This run uses the IHP SG13G2 PDK with a modified .lib file. The gates' delay, capacitance and power values were changed, so the results differ from those of the original IHP SG13G2. The other PDK files (.lef, .gds, wire RC) are unchanged.

<file path="src/rtl/kernel_window_ctrl.sv">
// kernel_window_ctrl: line-buffered 3x3 window sequencer for the kernel filter.
// Optional `KWC_FRAME_CNT_EN adds a 16-bit wrapping completed-frame counter.
module kernel_window_ctrl #(
  parameter int DATA_SIZE  = 8,
  parameter int IMG_W      = 16,
  parameter int IMG_H      = 16,
  parameter int KERNEL_SEL = 2
) (
  input  logic                              i_clk,
  input  logic                              i_nrst,
  input  logic                              i_start,
  input  logic [KERNEL_SEL-1:0]             i_cfg_sel,
  input  logic                              i_pix_valid,
  input  logic [DATA_SIZE-1:0]              i_pix_data,
  output logic                              o_pix_ready,
  output logic                              o_flt_valid,
  output logic [2:0][2:0][DATA_SIZE-1:0]    o_flt_window,
  output logic [KERNEL_SEL-1:0]             o_flt_cfg,
  input  logic                              i_flt_res_valid,
  output logic                              o_busy,
  output logic                              o_frame_done
`ifdef KWC_FRAME_CNT_EN
  ,
  output logic [15:0]                       o_frame_cnt
`endif
);

  localparam int RES_MAX = (IMG_W - 2) * (IMG_H - 2);
  localparam int CW = $clog2(IMG_W);
  localparam int RW = $clog2(IMG_H);
  localparam int NW = $clog2(RES_MAX + 1);

  localparam logic [CW-1:0] COL_LAST = CW'(IMG_W - 1);
  localparam logic [RW-1:0] ROW_LAST = RW'(IMG_H - 1);
  localparam logic [NW-1:0] RES_TGT  = NW'(RES_MAX);

  typedef logic [2:0][2:0][DATA_SIZE-1:0] win_t;

  typedef enum logic [1:0] {
    S_IDLE,
    S_RUN,
    S_DRAIN,
    S_DONE
  } state_t;

  state_t                state_q, state_d;
  logic [KERNEL_SEL-1:0] cfg_q, cfg_d;
  logic [CW-1:0]         col_q, col_d;
  logic [RW-1:0]         row_q, row_d;
  logic [NW-1:0]         res_q, res_d;
  win_t                  win_q, win_d;
  win_t                  owin_q, owin_d;
  logic                  fvalid_q, fvalid_d;
  logic                  ready_q, ready_d;
  logic                  busy_q, busy_d;
  logic                  done_q, done_d;
  logic                  xfer;

  logic [DATA_SIZE-1:0]  lb0_q [IMG_W];
  logic [DATA_SIZE-1:0]  lb1_q [IMG_W];

  // Next-state, counters, window shift and registered output decode.
  always_comb begin
    state_d  = state_q;
    cfg_d    = cfg_q;
    col_d    = col_q;
    row_d    = row_q;
    res_d    = res_q;
    win_d    = win_q;
    owin_d   = owin_q;
    fvalid_d = 1'b0;
    xfer     = ready_q & i_pix_valid;

    if ((state_q == S_RUN || state_q == S_DRAIN) &&
        i_flt_res_valid && res_q != RES_TGT) begin
      res_d = res_q + NW'(1);
    end

    unique case (state_q)
      S_IDLE: begin
        if (i_start) begin
          state_d = S_RUN;
          cfg_d   = i_cfg_sel;
          col_d   = '0;
          row_d   = '0;
          res_d   = '0;
        end
      end
      S_RUN: begin
        if (xfer) begin
          for (int r = 0; r < 3; r++) begin
            win_d[r][0] = win_q[r][1];
            win_d[r][1] = win_q[r][2];
          end
          win_d[0][2] = lb1_q[col_q];
          win_d[1][2] = lb0_q[col_q];
          win_d[2][2] = i_pix_data;
          if (row_q >= RW'(2) && col_q >= CW'(2)) begin
            fvalid_d = 1'b1;
            owin_d   = win_d;
          end
          if (col_q == COL_LAST) begin
            col_d = '0;
            row_d = row_q + RW'(1);
            if (row_q == ROW_LAST) state_d = S_DRAIN;
          end else begin
            col_d = col_q + CW'(1);
          end
        end
      end
      S_DRAIN: begin
        if (res_d == RES_TGT) state_d = S_DONE;
      end
      S_DONE: state_d = S_IDLE;
      default: state_d = S_IDLE;
    endcase

    ready_d = (state_d == S_RUN);
    busy_d  = (state_d != S_IDLE);
    done_d  = (state_d == S_DONE);
  end

  // Control state, counters, shift window and output registers.
  always_ff @(posedge i_clk or negedge i_nrst) begin
    if (!i_nrst) begin
      state_q  <= S_IDLE;
      cfg_q    <= '0;
      col_q    <= '0;
      row_q    <= '0;
      res_q    <= '0;
      win_q    <= '0;
      owin_q   <= '0;
      fvalid_q <= 1'b0;
      ready_q  <= 1'b0;
      busy_q   <= 1'b0;
      done_q   <= 1'b0;
    end else begin
      state_q  <= state_d;
      cfg_q    <= cfg_d;
      col_q    <= col_d;
      row_q    <= row_d;
      res_q    <= res_d;
      win_q    <= win_d;
      owin_q   <= owin_d;
      fvalid_q <= fvalid_d;
      ready_q  <= ready_d;
      busy_q   <= busy_d;
      done_q   <= done_d;
    end
  end

  // Line buffers hold the two previous rows; stale data never reaches a window.
  always_ff @(posedge i_clk) begin
    if (state_q == S_RUN && xfer) begin
      lb1_q[col_q] <= lb0_q[col_q];
      lb0_q[col_q] <= i_pix_data;
    end
  end

`ifdef KWC_FRAME_CNT_EN
  logic [15:0] fcnt_q, fcnt_d;

  // Completed-frame counter, wraps naturally at 16 bits.
  always_comb begin
    fcnt_d = fcnt_q;
    if (done_d) fcnt_d = fcnt_q + 16'd1;
  end

  // Frame counter register.
  always_ff @(posedge i_clk or negedge i_nrst) begin
    if (!i_nrst) fcnt_q <= '0;
    else         fcnt_q <= fcnt_d;
  end

  assign o_frame_cnt = fcnt_q;
`endif

  assign o_pix_ready  = ready_q;
  assign o_flt_valid  = fvalid_q;
  assign o_flt_window = owin_q;
  assign o_flt_cfg    = cfg_q;
  assign o_busy       = busy_q;
  assign o_frame_done = done_q;

endmodule

</file>
<file path="config.mk">
export PLATFORM = ihp-sg13g2
export DESIGN_NAME = kernel_window_ctrl
export DESIGN_NICKNAME = d
export VERILOG_FILES = /design/src/rtl/kernel_window_ctrl.sv
export SDC_FILE = /design/constraint.sdc
export NUM_CORES = 1
export LEC_CHECK = 0
export BUFFER_PORTS_ARGS = -buffer_cell sg13g2_buf_2
export CORE_MARGIN = 20
export CORE_UTILIZATION = 45
export CTS_CLUSTER_SIZE = 5
export DETAILED_ROUTE_END_ITERATION = 8
export LIB_FILES = /design/modified/sg13g2_stdcell_typ_1p20V_25C.lib
export PLACE_DENSITY_LB_ADDON = 0.12
export REMOVE_ABC_BUFFERS = 1
export SLEW_MARGIN = 40
export SYNTH_ARGS = -nofsm -noshare
export SYNTH_HDL_FRONTEND = slang
export SYNTH_SLANG_ARGS = --single-unit
export TNS_END_PERCENT = 30
</file>
<file path="constraint.sdc">
create_clock -name i_clk -period 1.3 [get_ports i_clk]
set_input_delay 0.13 -clock i_clk [delete_from_list [all_inputs] [get_ports i_clk]]
set_output_delay 0.13 -clock i_clk [all_outputs]
set_load 0.02 [all_outputs]
</file>
<file path="ihp-sg13g2_excerpts/config.mk">
# From ihp-sg13g2/config.mk (excerpt)
# The design's config.mk overrides what is set with ?=.
export DONT_USE_CELLS += \
sg13g2_lgcp_1 \
sg13g2_sighold \
sg13g2_slgcp_1 \
sg13g2_dfrbp_2
export IO_PLACER_V ?= Metal2
export IO_PLACER_H ?= Metal3
export CORE_MARGIN ?= 17.5
export PLACE_DENSITY ?= 0.65
export MIN_ROUTING_LAYER    ?= Metal2
export MAX_ROUTING_LAYER    ?= Metal5
</file>
<file path="ihp-sg13g2_excerpts/tech.lef">
# From ihp-sg13g2/lef/sg13g2_tech.lef (excerpt)
LAYER Metal1
  TYPE ROUTING ;
  DIRECTION HORIZONTAL ;
  PITCH 0.42 ;
  WIDTH 0.16 ;
END Metal1
LAYER Metal2
  TYPE ROUTING ;
  DIRECTION VERTICAL ;
  PITCH 0.48 ;
  WIDTH 0.20 ;
END Metal2
LAYER Metal3
  TYPE ROUTING ;
  DIRECTION HORIZONTAL ;
  PITCH 0.42 ;
  WIDTH 0.20 ;
END Metal3
LAYER Metal4
  TYPE ROUTING ;
  DIRECTION VERTICAL ;
  PITCH 0.48 ;
  WIDTH 0.20 ;
END Metal4
LAYER Metal5
  TYPE ROUTING ;
  DIRECTION HORIZONTAL ;
  PITCH 0.42 ;
  WIDTH 0.20 ;
END Metal5
# From ihp-sg13g2/lef/sg13g2_stdcell.lef (excerpt)
SITE CoreSite
  CLASS CORE ;
  SIZE 0.48 BY 3.78 ;
END CoreSite
</file>
<file path="ihp-sg13g2_excerpts/setRC.tcl">
# From ihp-sg13g2/setRC.tcl (excerpt)
# Resistance in kohm and capacitance in pF, per um of wire. Final timing uses extracted values instead.
set_layer_rc -layer Metal2 -resistance 2.53519E-03 -capacitance 1.69121E-04
set_layer_rc -layer Metal3 -resistance 1.54329E-03 -capacitance 1.82832E-04
set_layer_rc -layer Metal4 -resistance 6.31424E-04 -capacitance 1.66454E-04
set_layer_rc -layer Metal5 -resistance 6.84051E-04 -capacitance 8.57431E-05
set_wire_rc -signal -resistance 2.07259E-03 -capacitance 1.73072E-04
set_wire_rc -clock -resistance 2.48603E-03 -capacitance 1.44812E-04
</file>
<file path="ihp-sg13g2_excerpts/modified/cells.lib">
/* modified .lib: these are not the original PDK's values */
/* An excerpt, not the whole library; the values are the modified ones that the flow read. It holds,
   for a selection of cell families, the type with the most instances after synthesis of the first
   run. Some cells of the worst setup path after layout of the first run are included. Delay tables
   are given for some arcs of that path, cut to the rows and columns near its slews and loads. Where
   several tables fit an arc's edges, the slowest sets its delay; tables that set no delay on this
   path are left out. The other tables are samples, cut to their first index points. Everything else
   is left out. */
/* /design/modified/sg13g2_stdcell_typ_1p20V_25C.lib (modified) */
library (sg13g2_stdcell_typ_1p20V_25C) {
  delay_model : table_lookup;
  capacitive_load_unit (1,pf);
  leakage_power_unit : "1pW";
  time_unit : "1ns";
  voltage_unit : "1V";
  input_threshold_pct_fall : 50;
  input_threshold_pct_rise : 50;
  nom_voltage : 1.2;
  output_threshold_pct_fall : 50;
  output_threshold_pct_rise : 50;
  slew_lower_threshold_pct_fall : 20;
  slew_lower_threshold_pct_rise : 20;
  slew_upper_threshold_pct_fall : 80;
  slew_upper_threshold_pct_rise : 80;
  power_lut_template (POWER_7x7ds1) {
    variable_1 : input_transition_time;
    variable_2 : total_output_net_capacitance;
  }
  lu_table_template (TIMING_DELAY_7x7ds1) {
    variable_1 : input_net_transition;
    variable_2 : total_output_net_capacitance;
  }
  power_lut_template (passive_POWER_7x1ds1) {
    variable_1 : input_transition_time;
  }
  cell (sg13g2_a21oi_1) {
    area : 9.072;
    cell_leakage_power : 59.528;
    pin (Y) {
      direction : "output";
      function : "!((A1*A2)+B1)";
      timing () {
        related_pin : "A1";
        timing_sense : negative_unate;
        timing_type : combinational;
        cell_rise (TIMING_DELAY_7x7ds1) {
          index_1 ("0.0186, 0.0966, 0.174");
          index_2 ("0.001, 0.0234");
          values ( \
            "0.0351826, 0.134027", \
            "0.0544859, 0.158371", \
            "0.0650524, 0.178839" \
          );
        }
      }
    }
    pin (A1) {
      direction : "input";
      capacitance : 0.00313448;
    }
    pin (A2) {
      direction : "input";
      capacitance : 0.00317147;
    }
    pin (B1) {
      direction : "input";
      capacitance : 0.00299342;
    }
  }
  cell (sg13g2_and4_1) {
    area : 14.5152;
    cell_leakage_power : 129.123;
    pin (X) {
      direction : "output";
      function : "(A*B*C*D)";
      timing () {
        related_pin : "A";
        timing_sense : positive_unate;
        timing_type : combinational;
        cell_rise (TIMING_DELAY_7x7ds1) {
          index_1 ("0.0186, 0.0966");
          index_2 ("0.001, 0.0234, 0.039");
          values ( \
            "0.118334, 0.204516, 0.251907", \
            "0.149614, 0.23651, 0.283816" \
          );
        }
      }
    }
    pin (A) {
      direction : "input";
      capacitance : 0.00191951;
    }
    pin (B) {
      direction : "input";
      capacitance : 0.00202159;
    }
    pin (C) {
      direction : "input";
      capacitance : 0.00201786;
    }
    pin (D) {
      direction : "input";
      capacitance : 0.00202431;
    }
  }
  cell (sg13g2_buf_1) {
    area : 7.2576;
    cell_leakage_power : 72.8092;
    pin (X) {
      direction : "output";
      function : "A";
      internal_power () {
        related_pin : "A";
        rise_power (POWER_7x7ds1) {
          index_1 ("0.0186, 0.0966, 0.174");
          index_2 ("0.001, 0.0234, 0.039");
          values ( \
            "0.00405724, 0.00434834, 0.00434086", \
            "0.00386457, 0.00410317, 0.0041577", \
            "0.00389154, 0.00406657, 0.00407269" \
          );
        }
      }
    }
    pin (A) {
      direction : "input";
      capacitance : 0.00221812;
    }
  }
  cell (sg13g2_buf_8) {
    area : 23.5872;
    pin (X) {
      direction : "output";
      function : "A";
      timing () {
        related_pin : "A";
        timing_sense : positive_unate;
        timing_type : combinational;
        cell_fall (TIMING_DELAY_7x7ds1) {
          index_1 ("0.0186, 0.0966");
          index_2 ("0.001, 0.1872");
          values ( \
            "0.0428677, 0.0874371", \
            "0.0681346, 0.113527" \
          );
        }
      }
    }
    pin (A) {
      direction : "input";
      capacitance : 0.00839446;
    }
  }
  cell (sg13g2_dfrbpq_1) {
    area : 48.9888;
    cell_leakage_power : 347.151;
    pin (Q) {
      direction : "output";
      function : "IQ";
      timing () {
        related_pin : "CLK";
        timing_sense : non_unate;
        timing_type : rising_edge;
        cell_fall (TIMING_DELAY_7x7ds1) {
          index_1 ("0.0186, 0.0966");
          index_2 ("0.001, 0.0234");
          values ( \
            "0.134228, 0.181933", \
            "0.166948, 0.214762" \
          );
        }
      }
    }
    pin (CLK) {
      direction : "input";
      capacitance : 0.00318513;
      internal_power () {
        rise_power (passive_POWER_7x1ds1) {
          index_1 ("0.0186, 0.0966, 0.174");
          values ( \
            "0.0121515, 0.0117266, 0.0117556" \
          );
        }
      }
    }
    pin (D) {
      direction : "input";
      capacitance : 0.00163256;
    }
    pin (RESET_B) {
      direction : "input";
      capacitance : 0.00584966;
    }
    ff (IQ,IQN) {
      clear : "RESET_B'";
      clocked_on : "CLK";
      next_state : "D";
    }
  }
  cell (sg13g2_inv_1) {
    area : 5.4432;
    cell_leakage_power : 51.6626;
    pin (Y) {
      direction : "output";
      function : "!(A)";
      timing () {
        related_pin : "A";
        timing_sense : negative_unate;
        timing_type : combinational;
        cell_rise (TIMING_DELAY_7x7ds1) {
          index_1 ("0.0186, 0.0966, 0.174");
          index_2 ("0.001, 0.0234");
          values ( \
            "0.0234438, 0.0967825", \
            "0.0454101, 0.145212", \
            "0.0563836, 0.183574" \
          );
        }
      }
    }
    pin (A) {
      direction : "input";
      capacitance : 0.0026954;
    }
  }
  cell (sg13g2_mux2_1) {
    area : 18.144;
    cell_leakage_power : 142.877;
    pin (X) {
      direction : "output";
      function : "(!S*A0)+(S*A1)";
      timing () {
        related_pin : "S";
        timing_sense : negative_unate;
        timing_type : combinational;
        when : "(A0 * !A1)";
        cell_rise (TIMING_DELAY_7x7ds1) {
          index_1 ("0.0186, 0.0966, 0.174");
          index_2 ("0.001, 0.0234");
          values ( \
            "0.0866715, 0.138603", \
            "0.111647, 0.163657", \
            "0.12718, 0.17917" \
          );
        }
      }
      internal_power () {
        related_pin : "S";
        rise_power (POWER_7x7ds1) {
          index_1 ("0.0186, 0.0966");
          index_2 ("0.001, 0.0234, 0.039");
          values ( \
            "0.00989368, 0.0103085, 0.0103385", \
            "0.00979412, 0.0101879, 0.0102516" \
          );
        }
      }
    }
    pin (A0) {
      direction : "input";
      capacitance : 0.00230786;
    }
    pin (A1) {
      direction : "input";
      capacitance : 0.00239423;
    }
    pin (S) {
      direction : "input";
      capacitance : 0.00419176;
    }
  }
  cell (sg13g2_nand2_1) {
    area : 7.2576;
    cell_leakage_power : 70.6837;
    pin (Y) {
      direction : "output";
      function : "!(A*B)";
      timing () {
        related_pin : "B";
        timing_sense : negative_unate;
        timing_type : combinational;
        cell_fall (TIMING_DELAY_7x7ds1) {
          index_1 ("0.0966, 0.174, 0.3294");
          index_2 ("0.001, 0.0234");
          values ( \
            "0.074618, 0.206325", \
            "0.092464, 0.245449", \
            "0.115416, 0.309482" \
          );
        }
      }
    }
    pin (A) {
      direction : "input";
      capacitance : 0.00230874;
    }
    pin (B) {
      direction : "input";
      capacitance : 0.0023825;
    }
  }
  cell (sg13g2_nor2_1) {
    area : 7.2576;
    pin (Y) {
      direction : "output";
      function : "!(A+B)";
      timing () {
        related_pin : "A";
        timing_sense : negative_unate;
        timing_type : combinational;
        cell_rise (TIMING_DELAY_7x7ds1) {
          index_1 ("0.0186, 0.0966");
          index_2 ("0.001, 0.0234, 0.039");
          values ( \
            "0.039431, 0.162542, 0.246934", \
            "0.061674, 0.191798, 0.276474" \
          );
        }
      }
    }
    pin (A) {
      direction : "input";
      capacitance : 0.00334475;
    }
    pin (B) {
      direction : "input";
      capacitance : 0.00321097;
    }
  }
  cell (sg13g2_nor2b_1) {
    area : 9.072;
    cell_leakage_power : 66.4316;
    pin (Y) {
      direction : "output";
      function : "!(A+!B_N)";
    }
    pin (A) {
      direction : "input";
      capacitance : 0.00321583;
    }
    pin (B_N) {
      direction : "input";
      capacitance : 0.00249252;
    }
  }
  cell (sg13g2_o21ai_1) {
    area : 9.072;
    cell_leakage_power : 60.7872;
    pin (Y) {
      direction : "output";
      function : "!((A1+A2)*B1)";
      timing () {
        related_pin : "A1";
        timing_sense : negative_unate;
        timing_type : combinational;
        cell_rise (TIMING_DELAY_7x7ds1) {
          index_1 ("0.0186, 0.0966");
          index_2 ("0.001, 0.0234");
          values ( \
            "0.0621626, 0.207973", \
            "0.0886739, 0.23811" \
          );
        }
      }
    }
    pin (A1) {
      direction : "input";
      capacitance : 0.00370871;
    }
    pin (A2) {
      direction : "input";
      capacitance : 0.00367466;
    }
    pin (B1) {
      direction : "input";
      capacitance : 0.00353059;
    }
  }
  cell (sg13g2_or2_1) {
    area : 9.072;
    cell_leakage_power : 88.4691;
    pin (X) {
      direction : "output";
      function : "(A+B)";
    }
    pin (A) {
      direction : "input";
      capacitance : 0.00190094;
    }
    pin (B) {
      direction : "input";
      capacitance : 0.00176878;
    }
  }
  cell (sg13g2_or3_2) {
    area : 14.5152;
    pin (X) {
      direction : "output";
      function : "(A+B+C)";
      timing () {
        related_pin : "A";
        timing_sense : positive_unate;
        timing_type : combinational;
        cell_fall (TIMING_DELAY_7x7ds1) {
          index_1 ("0.0186, 0.0966, 0.174");
          index_2 ("0.001, 0.0468");
          values ( \
            "0.175463, 0.270716", \
            "0.204102, 0.299976", \
            "0.225443, 0.321668" \
          );
        }
      }
    }
    pin (A) {
      direction : "input";
      capacitance : 0.00199098;
    }
    pin (B) {
      direction : "input";
      capacitance : 0.00194159;
    }
    pin (C) {
      direction : "input";
      capacitance : 0.00184547;
    }
  }
  cell (sg13g2_tiehi) {
    area : 7.2576;
    cell_leakage_power : 47.0335;
    pin (L_HI) {
      direction : "output";
      function : "1";
    }
  }
  cell (sg13g2_xnor2_1) {
    area : 14.5152;
    cell_leakage_power : 124.651;
    pin (Y) {
      direction : "output";
      function : "!(A^B)";
      timing () {
        related_pin : "A";
        timing_sense : non_unate;
        timing_type : combinational;
        cell_rise (TIMING_DELAY_7x7ds1) {
          index_1 ("0.0186, 0.0966, 0.174");
          index_2 ("0.001, 0.0234, 0.039");
          values ( \
            "0.0380773, 0.13049, 0.193443", \
            "0.0573565, 0.153008, 0.216215", \
            "0.069333, 0.172457, 0.23621" \
          );
        }
      }
    }
    pin (A) {
      direction : "input";
      capacitance : 0.00517205;
    }
    pin (B) {
      direction : "input";
      capacitance : 0.00468125;
    }
  }
}
</file>
(results with the modified .lib)
* The excerpt's cells in the synthesized netlist of the first run
Cells by type:
- dfrbpq_1 | number 400, area of all instances 19595.5 µm²
- mux2_1 | number 364, area of all instances 6604.4 µm²
- buf_1 | number 67, area of all instances 486.3 µm²
- nand2_1 | number 47, area of all instances 341.1 µm²
- o21ai_1 | number 41, area of all instances 372.0 µm²
- a21oi_1 | number 37, area of all instances 335.7 µm²
- nor2b_1 | number 34, area of all instances 308.4 µm²
- nor2_1 | number 20, area of all instances 145.2 µm²
- xnor2_1 | number 7, area of all instances 101.6 µm²
- or2_1 | number 4, area of all instances 36.3 µm²
- and4_1 | number 3, area of all instances 43.5 µm²
- inv_1 | number 3, area of all instances 16.3 µm²
- buf_8 | number 2, area of all instances 47.2 µm²
- tiehi | number 1, area of all instances 7.3 µm²
- other types (18) | number 171, area of all instances 4488.8 µm²
- total | number 1201, area of all instances 32929.5 µm²

* Cell delays on the worst setup path of the routed design of the first run
Loads are pin plus wire capacitance. Wire resistance can move a delay away from a plain table lookup.
Start of the path: path type reg-to-reg, launch clock arrival 0.2543 ns
Arc by arc:
- dfrbpq_1 | timing arc CLK->Q, edges rise->fall, input wire delay 0.0000 ns, input slew 0.0136 ns, fanout 4, load capacitance 0.0162 pF, cell delay 0.1646 ns
- nand2b_2 | timing arc A_N->Y, edges fall->fall, input wire delay 0.0001 ns, input slew 0.0502 ns, fanout 2, load capacitance 0.0104 pF, cell delay 0.1512 ns
- buf_2 | timing arc A->X, edges fall->fall, input wire delay 0.0002 ns, input slew 0.0642 ns, fanout 8, load capacitance 0.0490 pF, cell delay 0.0995 ns
- nor2_1 | timing arc A->Y, edges fall->rise, input wire delay 0.0007 ns, input slew 0.0573 ns, fanout 2, load capacitance 0.0118 pF, cell delay 0.1112 ns
- nand2_1 | timing arc B->Y, edges rise->fall, input wire delay 0.0002 ns, input slew 0.1093 ns, fanout 2, load capacitance 0.0134 pF, cell delay 0.1525 ns
- or3_2 | timing arc A->X, edges fall->fall, input wire delay 0.0002 ns, input slew 0.1334 ns, fanout 1, load capacitance 0.0090 pF, cell delay 0.2310 ns
- buf_8 | timing arc A->X, edges fall->fall, input wire delay 0.0001 ns, input slew 0.0522 ns, fanout 4, load capacitance 0.0591 pF, cell delay 0.0672 ns
- buf_2 | timing arc A->X, edges fall->fall, input wire delay 0.0011 ns, input slew 0.0254 ns, fanout 5, load capacitance 0.0285 pF, cell delay 0.0686 ns
- mux2_1 | timing arc S->X, edges fall->rise, input wire delay 0.0004 ns, input slew 0.0378 ns, fanout 1, load capacitance 0.0034 pF, cell delay 0.0984 ns
End of the path: arrival time 1.4015 ns, data required time 1.4500 ns, setup slack 0.0485 ns

(results with the modified .lib)
==> impl_metrics.tcl, run 1 <==
set metrics [dict create \
    setup_viol 0 \
    power.total_mw 47.3 \
    critPathKind "reg2reg" \
    n_antenna_cell 0 \
    mostFrequentLayoutCell "dfrbpq_1" \
    yosysSeqAreaShare_pct 59.5 \
    gp_congestion 0.525 \
    p_seq_share_pct 53.6 \
    fin_nets 1769 \
    min_period_ns 1.25 \
    maxCapViolCount 0 \
    fin_crit_sh_pct 96.3 \
    dp_cells 1648 \
    fin_cells 1752 \
    antenna_left 0 \
    multi_input_area_mm2 0.0125 \
    grt_max_degree 17 \
    port_buffers 92 \
    violations "fanout limit" \
    die_x_um 311 \
    tns_ns 0 \
    ir_worst_vdd_mv 9.89 \
    muxShareOfSynthArea_pct 31.2 \
    track_usage_pct 8.21 \
    final_core_util_pct 57.4 \
    routedWlPerCell_um 34.6 \
    die_area_mm2 0.0964 \
    cts_buffer_depth 3 \
    final-seq-area_mm2 0.0196 \
    fillers 3439 \
    tightest_slew_ns 0.236 \
    yosys.area_share.simple_pct 4.02 \
    clk_pin_slew_ns 0.01 \
    cp_data_required_time_ns 1.45 \
    r2r_cells 8 \
    htree_levels 4 \
    grt_pass1_wl_mm 91.5 \
    synthFlopType "dfrbpq_1" \
    area_growth_pct 24.7 \
    grt_pass1_vias 11900 \
    avgSynthCellArea_um2 27.4 \
    cp-start-kind "flop" \
    switching_share_pct 20.4 \
    p_int_mw 37.7 \
    fmaxAchievable_mhz 799 \
    arrival_ns 1.40 \
    firstDrtPassIters 4 \
    drc 0 \
    slew_headroom_pct 90.6 \
    io_pins 93 \
    end_kind "flop" \
    holdWs_ns 0.0477 \
    synthDistinctLibCells 32 \
    cp_max_fo 8 \
    synth_area_mm2 0.0329 \
    antenna_found_initial 0 \
    hold_viol 0 \
    fp-row-count 70 \
    layout_common_cells "dfrbpq_1 (400), mux2_1 (364), tiehi (256)" \
    synth_cells 1201 \
    grt_overflow_total 0 \
    coreArea_mm2 0.0715 \
    drv_fanout 1 \
    hold_depth 2 \
    cts.sink_count 400 \
    min_path_type "in2reg" \
    viasPerCell 6.08 \
    finalWirelength_mm 60.7 \
    dr.first_iter.drc_count 366 \
    p_comb_share_pct 20.8 \
    fin_skew_ns 0.00695 \
    tap_cells 0 \
    cts_root_buf "buf_8" \
    drv_slew 0 \
    leakagePower_nw 1730 \
    synth_compound_area_share_pct 2.18 \
    start_util_pct 46.1 \
    synth_xor_area_share_pct 0.485 \
    ys_ff_latch 400 \
    p_per_area_mw_per_mm2 1150 \
    clk_latency_ns 0.26 \
    synth_comb_area_leader "multiplexers" \
    power_switching_mw 9.66 \
    cts_buffers 97 \
    p_clk_share_pct 25.6 \
    status "finished with violations" \
    hpwl_mm 44.8 \
    ys_warn_count 1 \
    cts_tree "done" \
    drive_gt1_share_pct 15.2 \
    num_vias 10700 \
    die_height_um 311 \
]
-- registers in the layout (all words and copies together), names as in the netlist, 2 cells and up --
register / cells
col_q: 4
lb0_q: 128
state_q: 2
win_q: 48
o_flt_window: 72
o_flt_cfg: 2
row_q: 4
res_q: 8
lb1_q: 128
-- worst paths after layout --
| check | startpoint | to | slack [ns] |
|---|---|---|---|
| worst max-delay path | state_q[1] | lb0_q[2][6] | 0.05 |
| worst min-delay path | i_pix_data[6] | lb0_q[12][6] | 0.05 |
| worst max register to register | state_q[1] | lb0_q[2][6] | 0.05 |
| worst min register to register | win_q[63] | o_flt_window[55] | 0.25 |
| max in group asynchronous | i_nrst | win_q[64] | 0.77 |
| min in group asynchronous | i_nrst | o_flt_window[47] | 0.21 |
-- synth_stat cells (all sizes together) (3+ instances only) --
library cell	count	share of area [%]
inv	3	0.050
nor2	24	0.57
nor4	4	0.23
nand2b	6	0.17
or2	4	0.11
and2	3	0.083
dfrbpq	400	60
buf	101	2.6
xor2	4	0.18
o21ai	41	1.1
nor2b	34	0.94
mux2	364	20
nor3	9	0.34
nand2	49	1.1
and4	3	0.13
a21oi	37	1.0
mux4	96	11
xnor2	7	0.31
-- power by group through the flow --
stage	clock network, mW	logic (mW)	registers, mW
finish	12.1	9.83	25.4
global route	12.8	10.6	25.7
CTS	12.2	9.91	25.4
detailed placement	0	9.86	25.5
global placement	0	9.79	25.5
floorplan	0	7.89	25.5
-- critical path, stage by stage (launching register included) --
cell	delay, ns
dfrbpq_1	0.16
nand2b_2	0.15
buf_2	0.10
nor2_1	0.11
nand2_1	0.15
or3_2	0.23
buf_8	0.07
buf_2	0.07
mux2_1	0.10
-- cell type report --
cell class,instances,area share [%]
flip-flops and latches,400,47.7
tie cells,256,4.53
inverters,3,0.0398
repair buffers,300,6.63
clock buffers,97,10.7
multi-input cells,696,30.4
-- cell families after synthesis --
family | Yosys count
buf+inv | 104
other cells | 1
simple gates | 146
flops | 400
mux | 460
xor+xnor | 11
compound gates | 79
-- stage by stage --
stage	area [µm²]	setup slack (ns)
after floorplan	33900	-2.17
after global placement	36500	0.00461
after detailed placement	36500	0.00820
after CTS	40900	0.00992
after global routing	41000	-0.0116
final	41000	0.0485
-- metal layers --
| metal | GRT usage [%] | up-vias | wire length [µm] |
|---|---|---|---|
| Metal5 | 0 | - | 0 |
| Metal4 | 0 | 0 | 391 |
| Metal3 | 14.1 | 42 | 28800 |
| Metal2 | 19.2 | 4915 | 31500 |
| Metal1 | - | 5693 | - |
-- timing repair --
item,CTS,global route
pin swaps,1,4
endpoints found under the setup margin,19,95
hold endpoints to repair,2,5
hold buffers,2,3
gates resized for setup,1,10
setup buffers,1,1
Note: power is estimated with default switching activity, not from simulation.
==> run 2: changes to the inputs <==
--- a/config.mk
+++ b/config.mk
@@ -5,15 +5,14 @@
 export SDC_FILE = /design/constraint.sdc
 export NUM_CORES = 1
 export LEC_CHECK = 0
-export BUFFER_PORTS_ARGS = -buffer_cell sg13g2_buf_2
 export CORE_MARGIN = 20
 export CORE_UTILIZATION = 45
 export CTS_CLUSTER_SIZE = 5
 export DETAILED_ROUTE_END_ITERATION = 8
+export DONT_BUFFER_PORTS = 1
 export LIB_FILES = /design/modified/sg13g2_stdcell_typ_1p20V_25C.lib
 export PLACE_DENSITY_LB_ADDON = 0.12
 export REMOVE_ABC_BUFFERS = 1
-export SLEW_MARGIN = 40
 export SYNTH_ARGS = -nofsm -noshare
 export SYNTH_HDL_FRONTEND = slang
 export SYNTH_SLANG_ARGS = --single-unit
(results with the modified .lib)
==> run 2 against run 1 <==
  * The run ends with hold timing, fanout limit unresolved
  * Combinational power is 2.6% lower
  * Sequential power hardly changed
  * Non-clock buffer count is 118 lower
  * Critical endpoint is now lb0_q[8][6]
==> impl_metrics.tcl, run 2 (synthesis results as in run 1) <==
set metrics [dict create \
    status "finished with violations" \
    violations "hold timing, fanout limit" \
    fin_nets 1651 \
    fin_crit_sh_pct 92.3 \
    fin_cells 1634 \
    maxCapViolCount 0 \
    die_x_um 311 \
    cts_root_buf "buf_8" \
    critPathKind "reg2reg" \
    cts_buffers 97 \
    cts_buffer_depth 3 \
    drc 0 \
    hold_viol 5 \
    tightest_slew_ns 0.319 \
    cp_data_required_time_ns 1.45 \
    drive_gt1_share_pct 10.1 \
    p_per_area_mw_per_mm2 1180 \
    layout_common_cells "dfrbpq_1 (400), mux2_1 (364), tiehi (256)" \
    p_seq_share_pct 53.9 \
    clk_pin_slew_ns 0.01 \
    n_antenna_cell 0 \
    grt_max_degree 145 \
    tap_cells 0 \
    power_switching_mw 9.62 \
    fp-row-count 70 \
    num_vias 10300 \
    p_clk_share_pct 25.8 \
    cts.sink_count 400 \
    cp_max_fo 8 \
    viasPerCell 6.29 \
    cts_tree "done" \
    fillers 3502 \
    grt_pass1_wl_mm 90.0 \
    hpwl_mm 43.2 \
    drv_fanout 1 \
    htree_levels 4 \
    r2r_slack_ns 0.1 \
    grt_overflow_total 0 \
    rsz0062_at_grt "no" \
    grt_pass1_vias 11300 \
    switching_share_pct 20.4 \
    port_buffers 0 \
    drv_slew 0 \
    holdWs_ns -0.0217 \
    die_area_mm2 0.0964 \
    die_height_um 311 \
    p_comb_share_pct 20.3 \
    mostFrequentLayoutCell "dfrbpq_1" \
    coreArea_mm2 0.0715 \
    finalWirelength_mm 61.5 \
    arrival_ns 1.35 \
    ir_worst_vdd_mv 13.4 \
    min_path_type "in2async" \
    end_kind "flop" \
    fin_skew_ns 0.00789 \
    routedWlPerCell_um 37.6 \
    gp_congestion 0.521 \
    io_pins 93 \
    fmaxAchievable_mhz 833 \
    antenna_left 0 \
    min_period_ns 1.20 \
    firstDrtPassIters 4 \
    clk_latency_ns 0.26 \
    area_growth_pct 21.3 \
    start_util_pct 46.1 \
    leakagePower_nw 1770 \
    slew_headroom_pct 87.3 \
    dr.first_iter.drc_count 364 \
    antenna_found_initial 0 \
    cp-start-kind "flop" \
    setup_viol 0 \
    p_int_mw 37.6 \
    dp_cells 1500 \
    track_usage_pct 8.17 \
]
==> run 2: area by class of cell <==
| cell class | count | area [µm²] | area share (%) |
|---|---|---|---|
| clock buffer | 97 | 4380 | 11.0 |
| inverter | 3 | 18.1 | 0.0454 |
| multi-input combinational | 696 | 12500 | 31.2 |
| sequential | 400 | 19600 | 49.1 |
| tie | 256 | 1860 | 4.65 |
| timing repair buffer | 182 | 1630 | 4.07 |
==> run 2: critical path, cell delays in order (launching register included) <==
cell and delay (ns):
dfrbpq_1 0.18, nand2b_1 0.10, or2_1 0.15, buf_2 0.10
nor2_2 0.08, nand2_1 0.14, buf_1 0.21, mux2_1 0.14
==> run 2: worst paths after layout <==
check | depth (start not counted) | start | end
setup / recovery | 7 | state_q[0] | lb0_q[8][6]
hold / removal | 0 | i_nrst | o_flt_window[66]
setup reg to reg | 7 | state_q[0] | lb0_q[8][6]
hold reg to reg | 1 | win_q[56] | o_flt_window[48]
max in group asynchronous | 0 | i_nrst | o_flt_window[68]
min in group i_clk | 3 | i_flt_res_valid | res_q[2]
==> run 2: power groups by stage <==
stage	Clock [mW]	Combinational (mW)	Sequential [mW]
finish	12.2	9.57	25.5
global route	12.8	10.3	25.8
CTS	12.3	9.60	25.5
detailed placement	0	9.50	25.6
global placement	0	9.43	25.6
floorplan	0	7.89	25.5
==> run 2: timing repair <==
item                                    4_1_cts  5_1_grt
hold buffers                                 11        0
resized for setup                             0        5
setup buffers                                 0        4
endpoints found under the setup margin        0       64
endpoints found under the hold margin       148        0
==> run 2: stage by stage <==
step	TNS, ns	util, %	cell area (µm²)	setup slack [ns]	power [mW]
3_5_place_dp	0	49.2	35200	0.0548	35.1
2_1_floorplan	-457.40	-	33900	-2.17	33.4
6_report	0	55.9	39900	0.0999	47.2
4_1_cts	0	55.6	39700	0.0252	47.4
5_1_grt	0	55.9	39900	0.000757	48.9
3_3_place_gp	0	49.2	35200	0.0379	35.0
==> run 2: per-layer routing <==
metal	track usage, %	routed length [µm]	vias to the layer above	part of all wire, %
Metal1	-	-	5436	-
Metal2	19.0	31700	4791	52
Metal3	14.1	29300	57	48
Metal4	0.0220	482	0	0.78
Metal5	0	0	-	0
==> run 3: changes to the inputs <==
--- a/config.mk
+++ b/config.mk
@@ -5,6 +5,8 @@
 export SDC_FILE = /design/constraint.sdc
 export NUM_CORES = 1
 export LEC_CHECK = 0
+export CELL_PAD_IN_SITES_DETAIL_PLACEMENT = 1
+export CELL_PAD_IN_SITES_GLOBAL_PLACEMENT = 2
 export CORE_MARGIN = 20
 export CORE_UTILIZATION = 45
 export CTS_CLUSTER_SIZE = 5
(results with the modified .lib)
==> run 3 against run 2 <==
  * The run still ends with hold timing, fanout limit unresolved
  * Sequential power hardly changed
  * Critical path depth grew 1
  * First-iteration DRC count grew 3.3%
  * Critical path type unchanged
  * Largest cell class unchanged
  * Highest routed layer unchanged
==> impl_metrics.tcl, run 3 (synthesis results as in run 1) <==
set metrics [dict create \
    status "finished with violations" \
    violations "hold timing, fanout limit" \
    n_antenna_cell 0 \
    slowest_stage "nand4_1" \
    gp_congestion 0.527 \
    fmaxAchievable_mhz 847 \
    start_util_pct 46.1 \
    cts_root_buf "buf_8" \
    fin_skew_ns 0.00853 \
    clk_latency_ns 0.26 \
    critPathKind "reg2reg" \
    cts_buffers 97 \
    num_vias 10500 \
    final-seq-area_mm2 0.0196 \
    grt_max_degree 145 \
    metal2_usage_pct 19.6 \
    hold_viol 34 \
    antenna_found_initial 0 \
    fin_cells 1639 \
    grt-busiest-layer "Metal2" \
    viasPerCell 6.40 \
    cp_data_required_time_ns 1.46 \
    layout_common_cells "dfrbpq_1 (400), mux2_1 (364), tiehi (256)" \
    grtUsagemetal4_pct 0 \
    grt_pass1_vias 11700 \
    multi_input_area_mm2 0.0125 \
    tap_cells 0 \
    cp-start-kind "flop" \
    p_comb_share_pct 20.4 \
    maxCapViolCount 0 \
    htree_levels 4 \
    cts.sink_count 400 \
    end_kind "flop" \
    fp-row-count 70 \
    power.total_mw 47.4 \
    dp_cells 1510 \
    switching_share_pct 20.7 \
    fillers 3912 \
    cp_max_fo 7 \
    grt_pass1_wl_mm 95.1 \
    grt_overflow_total 0 \
    fin_area_mm2 0.0400 \
    fin_nets 1656 \
    arrival_ns 1.34 \
    setup_viol 0 \
    coreArea_mm2 0.0715 \
    finalWirelength_mm 64.8 \
    min_period_ns 1.18 \
    p_int_mw 37.6 \
    port_buffers 0 \
    p_clk_share_pct 25.8 \
    die_area_mm2 0.0964 \
    metal3_usage_pct 15.3 \
    drv_slew 0 \
    placed_cell_area_mm2 0.0352 \
    cts_tree "done" \
    ir_worst_vdd_mv 14.2 \
    drv_fanout 1 \
    mostFrequentLayoutCell "dfrbpq_1" \
    path_cells "nand2b_1 > or2_1 > buf_4 > nor2_2 > nand4_1 > buf_1 > buf_2 > mux2_1" \
    drc 0 \
    routedWlPerCell_um 39.5 \
    hpwl_mm 45.7 \
    r2r_cells 8 \
    clk_pin_slew_ns 0.01 \
    firstDrtPassIters 4 \
    die_x_um 311 \
    tightest_slew_ns 0.230 \
    p_seq_share_pct 53.9 \
    drive_gt1_share_pct 10.3 \
    track_usage_pct 8.64 \
    p_per_area_mw_per_mm2 1190 \
    holdWs_ns -0.0237 \
    power_switching_mw 9.79 \
    max_stage_delay_ns 0.19 \
    antenna_left 0 \
    cts_buffer_depth 3 \
    leakagePower_nw 1670 \
    slew_headroom_pct 90.8 \
    io_pins 93 \
    dr.first_iter.drc_count 376 \
    fin_crit_sh_pct 90.8 \
    die_height_um 311 \
    rsz0062_at_grt "no" \
    area_growth_pct 21.4 \
    min_path_type "in2async" \
]
## run 3: worst max-delay path, delay by kind of cell (launching register included)
kind,cells,cell delay (ns)
and+or+nand+nor,4,0.54
buffers and inverters,3,0.26
DFF,1,0.16
muxes,1,0.11
## run 3: final cells by class
class                   instances  share of cell area, %
flip-flops and latches        400                   49.0
multi-input cells             696                   31.2
clock buffers                  97                   10.9
tie cells                     256                   4.65
repair buffers                187                   4.16
inverters                       3                 0.0454
## run 3: worst paths after layout
path / startpoint / endpoint / slack [ns]
max: state_q[1] / lb1_q[13][5] / 0.12
min: i_nrst / o_flt_valid / -0.02
max reg2reg: state_q[1] / lb1_q[13][5] / 0.12
min reg2reg: win_q[58] / o_flt_window[50] / 0.25
max in group asynchronous: i_nrst / o_flt_window[47] / 1.19
min in group i_clk: i_flt_res_valid / res_q[2] / 0.08
## run 3: repair_timing
item	4_1_cts	5_1_grt
endpoints found under the setup margin	0	40
gates resized for setup	0	5
setup buffers	0	1
endpoints found under the hold margin	147	0
hold buffers	12	0
## run 3: layer usage
layer | up-vias | routed length [µm]
Metal1 | 5461 | -
Metal2 | 4992 | 32900
Metal3 | 42 | 31700
Metal4 | 0 | 184
Metal5 | - | 0
## run 3: metrics by stage
step	util, %	setup WS (ns)	setup TNS (ns)
6_report	55.9	0.119	0
5_1_grt	55.9	0.000694	0
4_1_cts	55.7	0.0502	0
3_5_place_dp	49.3	0.0647	0
3_3_place_gp	49.3	0.104	0
2_1_floorplan	-	-2.17	-457.40
## run 3: power by group through the flow
stage	clock network (mW)	logic [mW]	registers [mW]
2_1_floorplan	0	7.89	25.5
3_3_place_gp	0	9.48	25.6
3_5_place_dp	0	9.60	25.6
4_1_cts	12.3	9.72	25.6
5_1_grt	12.9	10.4	25.9
6_report	12.2	9.65	25.5
